### src/rtl/wall_datapath_if.sv
// Pixel stream from the wall datapath to the VGA adapter.
// One registered pixel per cycle; plot strobes the write.
interface wall_datapath_if;
    logic [7:0] x;
    logic [6:0] y;
    logic [2:0] colour;
    logic       plot;

    modport master (output x, y, colour, plot);
    modport slave  (input  x, y, colour, plot);
endinterface

### src/rtl/wall_datapath.sv
// Wall position/gap datapath: erases and redraws the wall column by
// column and reports when the wall has reached the left edge.
module wall_datapath #(
    parameter int          SCREEN_H    = 120,
    parameter int          START_X     = 156,
    parameter int          WALL_W      = 4,
    parameter int          GAP_H       = 30,
    parameter int          STEP        = 1,
    parameter logic [2:0]  WALL_COLOUR = 3'b010
) (
    input  logic        clk,
    input  logic        reset,
    input  logic [2:0]  current,
    input  logic        tick,
    input  logic [6:0]  gap_y,
    wall_datapath_if.master pix,
    output logic [7:0]  wall_x,
    output logic        touched,
    output logic        busy
);

    localparam int CW = (WALL_W > 1) ? $clog2(WALL_W) : 1;
    localparam int RW = (SCREEN_H > 1) ? $clog2(SCREEN_H) : 1;

    localparam logic [2:0] C_READY = 3'b000;
    localparam logic [2:0] C_MOVE  = 3'b001;
    localparam logic [2:0] C_STOP  = 3'b011;

    typedef enum logic [1:0] {
        IDLE  = 2'd0,
        ERASE = 2'd1,
        DRAW  = 2'd2
    } state_t;

    state_t          state, state_n;
    logic [CW-1:0]   c;
    logic [RW-1:0]   r;
    logic [6:0]      gap;
    logic            restore;
    logic            col_end, last, in_gap;
    logic            start_move, start_stop;
    logic [8:0]      wx_sub;
    logic [7:0]      wx_dec;

    always_comb begin
        col_end    = (r == RW'(SCREEN_H - 1));
        last       = col_end && (c == CW'(WALL_W - 1));
        // rows past the bottom never occur, so the gap clips itself
        in_gap     = (9'(r) >= 9'(gap)) &&
                     (9'(r) <  9'(gap) + 9'(GAP_H));
        wx_sub     = {1'b0, wall_x} - 9'(STEP);
        wx_dec     = wx_sub[8] ? 8'd0 : wx_sub[7:0];
        start_stop = (current == C_STOP);
        start_move = (current == C_MOVE) && tick &&
                     (wall_x != 8'd0);
        state_n    = state;
        unique case (1'b1)
            (state == IDLE):
                if (start_stop || start_move) state_n = ERASE;
            (state == ERASE):
                if (last) state_n = restore ? IDLE : DRAW;
            (state == DRAW):
                if (last) state_n = IDLE;
            default: state_n = IDLE;
        endcase
    end

    always_ff @(posedge clk) begin
        if (reset) state <= IDLE;
        else       state <= state_n;
    end

    always_ff @(posedge clk) begin
        if (reset) begin
            wall_x     <= 8'(START_X);
            gap        <= '0;
            touched    <= 1'b0;
            busy       <= 1'b0;
            restore    <= 1'b0;
            c          <= '0;
            r          <= '0;
            pix.x      <= '0;
            pix.y      <= '0;
            pix.colour <= '0;
            pix.plot   <= 1'b0;
        end else begin
            // held one extra cycle so the last pixel stays inside busy
            busy <= (state != IDLE) || (state_n != IDLE);
            if (state == IDLE) begin
                pix.plot <= 1'b0;
                c        <= '0;
                r        <= '0;
                restore  <= start_stop;
                if (current == C_READY) begin
                    wall_x  <= 8'(START_X);
                    gap     <= gap_y;
                    touched <= 1'b0;
                end
            end else begin
                pix.x      <= wall_x + 8'(c);
                pix.y      <= 7'(r);
                pix.colour <= (state == DRAW) ? WALL_COLOUR : 3'b000;
                pix.plot   <= !in_gap;
                if (last) begin
                    c <= '0;
                    r <= '0;
                    if (state == ERASE)
                        wall_x <= restore ? 8'(START_X) : wx_dec;
                    else if (wall_x == 8'd0)
                        touched <= 1'b1;
                end else if (col_end) begin
                    r <= '0;
                    c <= c + 1'b1;
                end else begin
                    r <= r + 1'b1;
                end
            end
        end
    end

endmodule

### src/flat_wrapper.sv
// flat-port wrapper written by rule: the top's interface ports become plain ports
module wall_datapath_flat 
#(
    parameter int          SCREEN_H    = 120,
    parameter int          START_X     = 156,
    parameter int          WALL_W      = 4,
    parameter int          GAP_H       = 30,
    parameter int          STEP        = 1,
    parameter logic [2:0]  WALL_COLOUR = 3'b010
)
  (clk, reset, current, tick, gap_y, wall_x, touched, busy, pix_x, pix_y, pix_colour, pix_plot);
  wall_datapath_if pix_i ();
  input  logic clk;
  input  logic reset;
  input  logic [2:0] current;
  input  logic tick;
  input  logic [6:0] gap_y;
  output logic [7:0] wall_x;
  output logic touched;
  output logic busy;
  output wire logic [$bits(pix_i.x)-1:0] pix_x;
  output wire logic [$bits(pix_i.y)-1:0] pix_y;
  output wire logic [$bits(pix_i.colour)-1:0] pix_colour;
  output wire logic [$bits(pix_i.plot)-1:0] pix_plot;
  assign pix_x = pix_i.x;
  assign pix_y = pix_i.y;
  assign pix_colour = pix_i.colour;
  assign pix_plot = pix_i.plot;
  wall_datapath #(.SCREEN_H(SCREEN_H), .START_X(START_X), .WALL_W(WALL_W), .GAP_H(GAP_H), .STEP(STEP), .WALL_COLOUR(WALL_COLOUR)) u_core (.clk(clk), .reset(reset), .current(current), .tick(tick), .gap_y(gap_y), .pix(pix_i), .wall_x(wall_x), .touched(touched), .busy(busy));
endmodule
### config.mk
export PLATFORM = asap7
export DESIGN_NAME = wall_datapath_flat
export DESIGN_NICKNAME = d
export VERILOG_FILES = /design/src/rtl/wall_datapath_if.sv /design/src/rtl/wall_datapath.sv /design/src/flat_wrapper.sv
export SDC_FILE = /design/constraint.sdc
export NUM_CORES = 1
export LEC_CHECK = 0
export BUFFER_PORTS_ARGS = -buffer_cell BUFx2_ASAP7_75t_R
export CAP_MARGIN = 30
export CORE_AREA = 1.5 1.5 10 10.2
export CORNER = TC
export CTS_BUF_LIST = BUFx2_ASAP7_75t_R
export CTS_CLUSTER_SIZE = 16
export DETAILED_ROUTE_END_ITERATION = 10
export DIE_AREA = 0 0 11.5 11.7
export PLACE_DENSITY_LB_ADDON = 0.2
export SLEW_MARGIN = 20
export SYNTH_ARGS = -nofsm -noshare
export SYNTH_HDL_FRONTEND = slang
export SYNTH_SLANG_ARGS = --single-unit
### constraint.sdc
# times in ps, capacitances in fF
create_clock -name clk -period 630 [get_ports clk]
set_clock_uncertainty 20 [all_clocks]
set_input_delay 126 -clock clk [delete_from_list [all_inputs] [get_ports clk]]
set_output_delay 126 -clock clk [all_outputs]
set_load 1 [all_outputs]
==> impl_results.md, run 1 <==
- Fin crit share: 0.639
- Crit start category: flip-flop
- CTS tree: done
- CP max stage cell: DFFHQNx1
- Grt M3 use: 0.105
- CTS Buf Count: 5
- Final setup violation count: 0
- DRT iter0 DRCs: 50
- Ant diodes: 0
- Post-layout min period: between 400 and 500 ps
- Skew-Pair Late Insertion Delay: roughly 58 ps
- Post-synth top flop: DFFHQNx1
- DR pass1 iterations: 3
- Crit path DAT: 429 ps
- DRC Markers: 0
- M4 GRT Util: 0.0222
- Max-slew violations: 0
- Final non-filler cell total: 379
- Fin Hold WS: about 54 ps
- Cell-by-cell listing of the critical path: OR3x2, OR5x2, OAI21x1, AND5x1, OA21x2
- Full die area: approximately 130 sq um
- P per Cell Area: 4050 nW/um^2
- Placed Area: 39.9 sq um
- GRT overflow: 0
- Sequential share of the synthesized area: 0.359
- WL final: 625 um
- # rows: 31
- Cell Area, Synth: approximately 37 sq um
- Design area: 40.8 sq um
- DR vias: about 2500
- Placer Congestion: approximately 0.52
- Vias/cell: roughly 6.7
- Setup WS post-layout: 227 ps
- Die extent in y: approximately 12 um
- Crit-path max cell delay: 91 ps
- Core footprint: ~70 sq um
- Mapped Cells: between 200 and 300
- GR peak layer: M2
- Clk buf depth: 2
- H-Tree Depth: 2
- Largest net degree at the start of global routing: 33
- Flops & latches, synth: 46
- Post-synthesis async set-or-reset flop share: 0
- NumNets Final: 330
- Filler cell count: approximately 430
- Worst-path fanout max: 16
- Global-route wire length before repair: 1030 um
- Max-cap violations: 0
- Warnings from Yosys: 1
- Cell family with most CP delay: simple AND/OR/NAND/NOR gates
- Status: complete, no violations
- Final hold vios: 0
- GRT Util Overall: 0.0570
- Die width: about 12 um
- Leak: between 30 and 40 nW
- Ports: between 40 and 50
- Total power: 165 uW
- Crit Path Category: flip-flop to flip-flop
- WL/cell: between 1.5 and 2 um
- Vias in the first global route: roughly 2300
- CP Capture Type: flip-flop
- Req. time, crit path: approximately 660 ps
- Clk slew on worst S/H paths: around 49 ps
- Port buffer count: 39
- Critical path buffers and inverters: 0
- Fin util: 0.575
- HP Class: flip-flop to flip-flop
- Post-Route Setup TNS: 0 ps
- Area growth syn-to-layout: 9.13%
- Pre-CTS WS: 214 ps
- CTS root buf: BUFx2
- M2 Use GR: 0.136
- Worst VDD drop: approximately 1.3 mV
- Synthesized area per cell: around 0.13 sq um
- Hpwl dp: 465 um
- RSZ-0062 raised after global routing: no
- Slew margin rel.: 0.433
- Multi-input gate area: slightly below 20 sq um
- Worst-Margin Slew: 181 ps
- Seq. cell area: 13.4 sq um
- Post_cts resized: 0
- Post-CTS Setup Inserts: 0
- Post-route antenna net violation count: 0
- Share of cells above drive strength 1: 0.385
- FMAX: between 2000 and 2500 MHz
- Starting density of the core: 0.527
- Hold-fix buffers at CTS: 0
- Synth cell types: 38
- Post-placement cell count: between 300 and 400
- TritonCTS sink count: 46
-- routing by layer --
layer | vias to the layer above | part of all wire | routed length (um)
M6 | 0 | 0 | 0
M2 | 1385 | 0.43 | 271
M4 | 25 | 0.075 | 47
M1 | 1027 | - | -
M7 | - | 0 | 0
M5 | 0 | 0.037 | 23
M3 | 94 | 0.45 | 282
-- sequential cells by signal, summed over array words and instances (netlist names), 2 cells and up --
register and cells:
u_core.gap 7, u_core.wall_x 8, u_core.pix.y 7, u_core.state 2, u_core.r 7, u_core.pix.x 8, u_core.c 2
-- path summary, 6_finish.rpt --
check / startpoint / end / slack (ps) / depth (start not counted)
min: u_core.pix.y[4] / u_core.pix.y[4] / 54 / 2
max: u_core.r[1] / u_core.wall_x[5] / 227 / 5
max reg2reg: u_core.r[1] / u_core.wall_x[5] / 227 / 5
min reg2reg: u_core.pix.y[4] / u_core.pix.y[4] / 54 / 2
-- synthesized netlist by cell type, types with 2 or more instances --
cell | number | area (sq um)
DFFHQNx1 | 46 | 13.4
AO32x1 | 2 | 0.233
BUFx2 | 20 | 1.46
OAI21x1 | 9 | 1.05
NOR3x1 | 2 | 0.321
INVx1 | 41 | 1.79
OA31x2 | 2 | 0.437
NAND3x1 | 5 | 0.802
AND5x1 | 5 | 0.583
NAND2x1 | 22 | 1.92
OR3x1 | 8 | 0.700
OR2x2 | 6 | 0.525
AOI211x1 | 2 | 0.350
XOR2x2 | 3 | 0.481
OA21x2 | 8 | 0.816
XNOR2x2 | 9 | 1.44
AOI21x1 | 9 | 1.05
BUFx6f | 4 | 0.583
AND2x2 | 19 | 1.66
AND3x2 | 2 | 0.204
AND4x1 | 4 | 0.408
AND3x1 | 17 | 1.49
AO211x2 | 2 | 0.467
AO21x1 | 12 | 1.05
OA211x2 | 19 | 2.22
OR4x1 | 4 | 0.408
-- worst reg2reg max path, stage by stage (launching register included) --
cell	delay [ps]
DFFHQNx1	91
OR3x2	57
OR5x2	71
OAI21x1	76
AND5x1	55
OA21x2	22
-- cells in the final DEF (no fill, tap or decap), drive strengths merged --
| cell type | instances |
|---|---|
| AND2 | 19 |
| AND3 | 19 |
| AND4 | 4 |
| AND5 | 5 |
| AO21 | 12 |
| AO211 | 2 |
| AO221 | 1 |
| AO222 | 1 |
| AO32 | 2 |
| AOI21 | 9 |
| AOI211 | 2 |
| AOI221 | 1 |
| BUF | 45 |
| CKINVDC | 1 |
| DFFHQN | 46 |
| FA | 1 |
| INV | 44 |
| NAND2 | 22 |
| NAND3 | 5 |
| NOR2 | 1 |
| NOR3 | 2 |
| OA21 | 8 |
| OA211 | 19 |
| OA31 | 2 |
| OAI21 | 9 |
| OAI22 | 1 |
| OR2 | 6 |
| OR3 | 9 |
| OR4 | 4 |
| OR5 | 1 |
| TIELO | 2 |
| XNOR2 | 9 |
| XOR2 | 3 |
-- area by class of cell --
class,count,area share
Clock buffer,5,0.00894
Clock inverter,3,0.0125
Inverter,42,0.0454
Multi-Input combinational cell,179,0.486
Sequential cell,46,0.329
Tap cell,62,0.0443
Tie cell,2,0.00215
Timing Repair Buffer,40,0.0719
-- cells by family after synthesis --
group / after synthesis / share of synthesized area
simple gates: 97 / 0.250
compound gates: 69 / 0.223
buf+inv: 68 / 0.110
flops: 46 / 0.359
xor+xnor: 12 / 0.0515
fa+ha+maj: 1 / 0.00546
other cells: 1 / 0.00117
-- power by group --
group,switching [mW],total (mW),internal [mW]
logic,0.0134,0.0279,0.0145
registers,0.00354,0.0944,0.0908
clock network,0.0316,0.0428,0.0112
(Power assumes the default switching activity.)
==> run 2, diff against run 1 <==
clock period = 380 ps   (was 630 ps; I/O delays follow)
==> run 2 against run 1 <==
  * Critical path depth increased by 2
  * Non-clock buffer count grew 12
  * Utilization rose by 1.2 points
  * Die area is the same
  * Clock power up 52%
  * Sequential share of layout area decreased by 0.65 points
  * Worst hold slack got worse by 45 ps
  * Sequential power up 65%
  * Worst setup slack worse by 180 ps
  * Design area up 2.0%
  * Flip-flop and latch count unchanged
  * Register-to-register slack worse by 180 ps
==> impl_results.md, run 2 (synthesis gave the netlist of run 1 again) <==
- DRT iter0 DRCs: 38 (-24%)
- Post-route antenna net violation count: 0 (unchanged)
- CTS root buf: BUFx2
- Placer Congestion: 0.532 (+2.6%)
- DR pass1 iterations: 3 (unchanged)
- Reg-to-Reg Start: u_core.wall_x[1]
- Die width: 11.5 um (unchanged)
- Ant diodes: 0 (unchanged)
- Critical path startpoint: u_core.wall_x[1]
- Crit path DAT: 359 ps (-70 ps)
- Clk buf depth: 2 (unchanged)
- Ports: 42 (unchanged)
- CP Capture Type: flip-flop
- R2r setup slk: 47 ps (-180 ps)
- P per Cell Area: 6470 nW/um^2 (+60%)
- CTS Buf Count: 5 (unchanged)
- GRT overflow: 0 (unchanged)
- Skew-Pair Late Insertion Delay: 56 ps (-2 ps)
- NumNets Final: 342 (+3.6%)
- Hold-fix buffers at CTS: 0 (unchanged)
- Fin util: 0.586 (+0.0115)
- R2R depth: 7 (+2)
- Area growth syn-to-layout: 11.3%
- H-Tree Depth: 2 (unchanged)
- Starting density of the core: 0.527 (unchanged)
- Fin Hold WS: 9.38 ps (-45.1 ps)
- Max-cap violations: 0 (unchanged)
- Crit Path Category: flip-flop to flip-flop
- RSZ-0062 raised after global routing: no
- Global-route wire length before repair: 1060 um (+3.3%)
- GRT Util Overall: 0.0587 (+0.00165)
- Final setup violation count: 0 (unchanged)
- Die extent in y: 11.7 um (unchanged)
- Largest net degree at the start of global routing: 33 (unchanged)
- Vias/cell: 6.37 (-4.6%)
- WL final: 634 um (+1.4%)
- Hpwl dp: 494 um (+6.3%)
- Worst-path fanout max: 4 (-12)
- Post-layout min period: 333 ps (-69.6 ps)
- Slew margin rel.: 0.764 (+0.330)
- Post-CTS Setup Inserts: 0 (unchanged)
- Full die area: 135 sq um (unchanged)
- CTS tree: done
- Final hold vios: 0 (unchanged)
- HP Class: primary input to flip-flop
- WL/cell: 1.62 um (-1.7%)
- DR vias: 2492 (-1.5%)
- Post-Route Setup TNS: 0 ps (unchanged)
- Worst-Margin Slew: 75.6 ps (-106 ps)
- # rows: 31 (unchanged)
- Fin crit share: 0.877 (+0.238)
- Max-slew violations: 0 (unchanged)
- FMAX: 3000 MHz (+21%)
- Share of cells above drive strength 1: 0.407 (+0.0224)
- Core footprint: 71.0 sq um (unchanged)
- DRC Markers: 0 (unchanged)
- Crit start category: flip-flop
- Commonest cells after routing, fill and taps aside: DFFHQNx1 (46), BUFx2 (44), INVx1 (41)
- Reg-to-reg endpoint: u_core.pix.x[6]
- Critical Path End: u_core.pix.x[6]
- TritonCTS sink count: 46 (unchanged)
- Req. time, crit path: 406 ps (-250 ps)
- Leak: 39.4 nW (+6.0%)
- Port buffer count: 39 (unchanged)
- Vias in the first global route: 2323 (+3.2%)
- Most common cell after layout, fill and taps aside: DFFHQNx1
- Filler cell count: 421 (-0.94%)
- Post_cts resized: 0 (unchanged)
- Status: complete, no violations
- Clk slew on worst S/H paths: 44 ps (-5 ps)
- Worst VDD drop: 1.71 mV (+33%)
- Largest regs: u_core.pix.x (8), u_core.wall_x (8)
-- run 2: cell count changes in the layout (fill, tap and decap cells not counted) --
cell and change:
INVx3 -1, INVx2 +2, INVx5 +1, BUFx3 +11, INVx4 -1, CKINVDCx6p67 -1
BUFx6f +1
-- run 2: per-stage QoR --
stage / power, mW / std cells / setup slack, ps / instance area, sq um
2_1_floorplan: 0.202 / 295 / 43.5 / 37.4
3_3_place_gp: 0.211 / 383 / 55.2 / 41.0
3_5_place_dp: 0.211 / 383 / 51.9 / 41.0
4_1_cts: 0.270 / 391 / 47.3 / 41.6
5_1_grt: 0.277 / 391 / 36.9 / 41.6
6_report: 0.269 / 391 / 46.7 / 41.6
-- run 2: power breakdown --
part	total, mW	switching, mW	internal (mW)
combinational	0.0486	0.0234	0.0252
sequential	0.156	0.00501	0.151
clock	0.0650	0.0484	0.0167
total	0.269	0.0768	0.192
-- run 2: area by class of cell --
type                    count  area, sq um  share of cell area
well taps                  62         1.81              0.0435
inverters                  42         1.85              0.0445
tie cells                   2       0.0875             0.00210
flip-flops and latches     46         13.4               0.322
multi-input cells         179         19.8               0.476
repair buffers             52         4.04              0.0971
clock inverters             3        0.219             0.00526
clock buffers               5        0.365             0.00876
-- run 2: critical path, cell delays in order (launching register included) --
cell and delay [ps]:
DFFHQNx1 71, INVx1 34, FAx1 36, OR3x1 46, OR3x1 44, XNOR2x2 34
AO21x1 17, AND2x2 19
-- run 2: worst min-delay path by stage --
stage / to / start / slack [ps] / depth (start not counted)
final: u_core.state[1] / reset / 9 / 2
after global routing: u_core.state[1] / reset / 7 / 2
after CTS: u_core.state[1] / reset / 8 / 2
after detailed placement: u_core.touched / u_core.touched / 56 / 2
after global placement: u_core.pix.x[1] / u_core.pix.x[1] / 56 / 2
after floorplan: u_core.state[1] / reset / 51 / 1
-- run 2: metal layers --
layer | wire length (um) | GRT usage
M7 | 0 | 0
M6 | 0 | 0
M5 | 19 | 0.0163
M4 | 48 | 0.0225
M3 | 295 | 0.116
M2 | 270 | 0.131
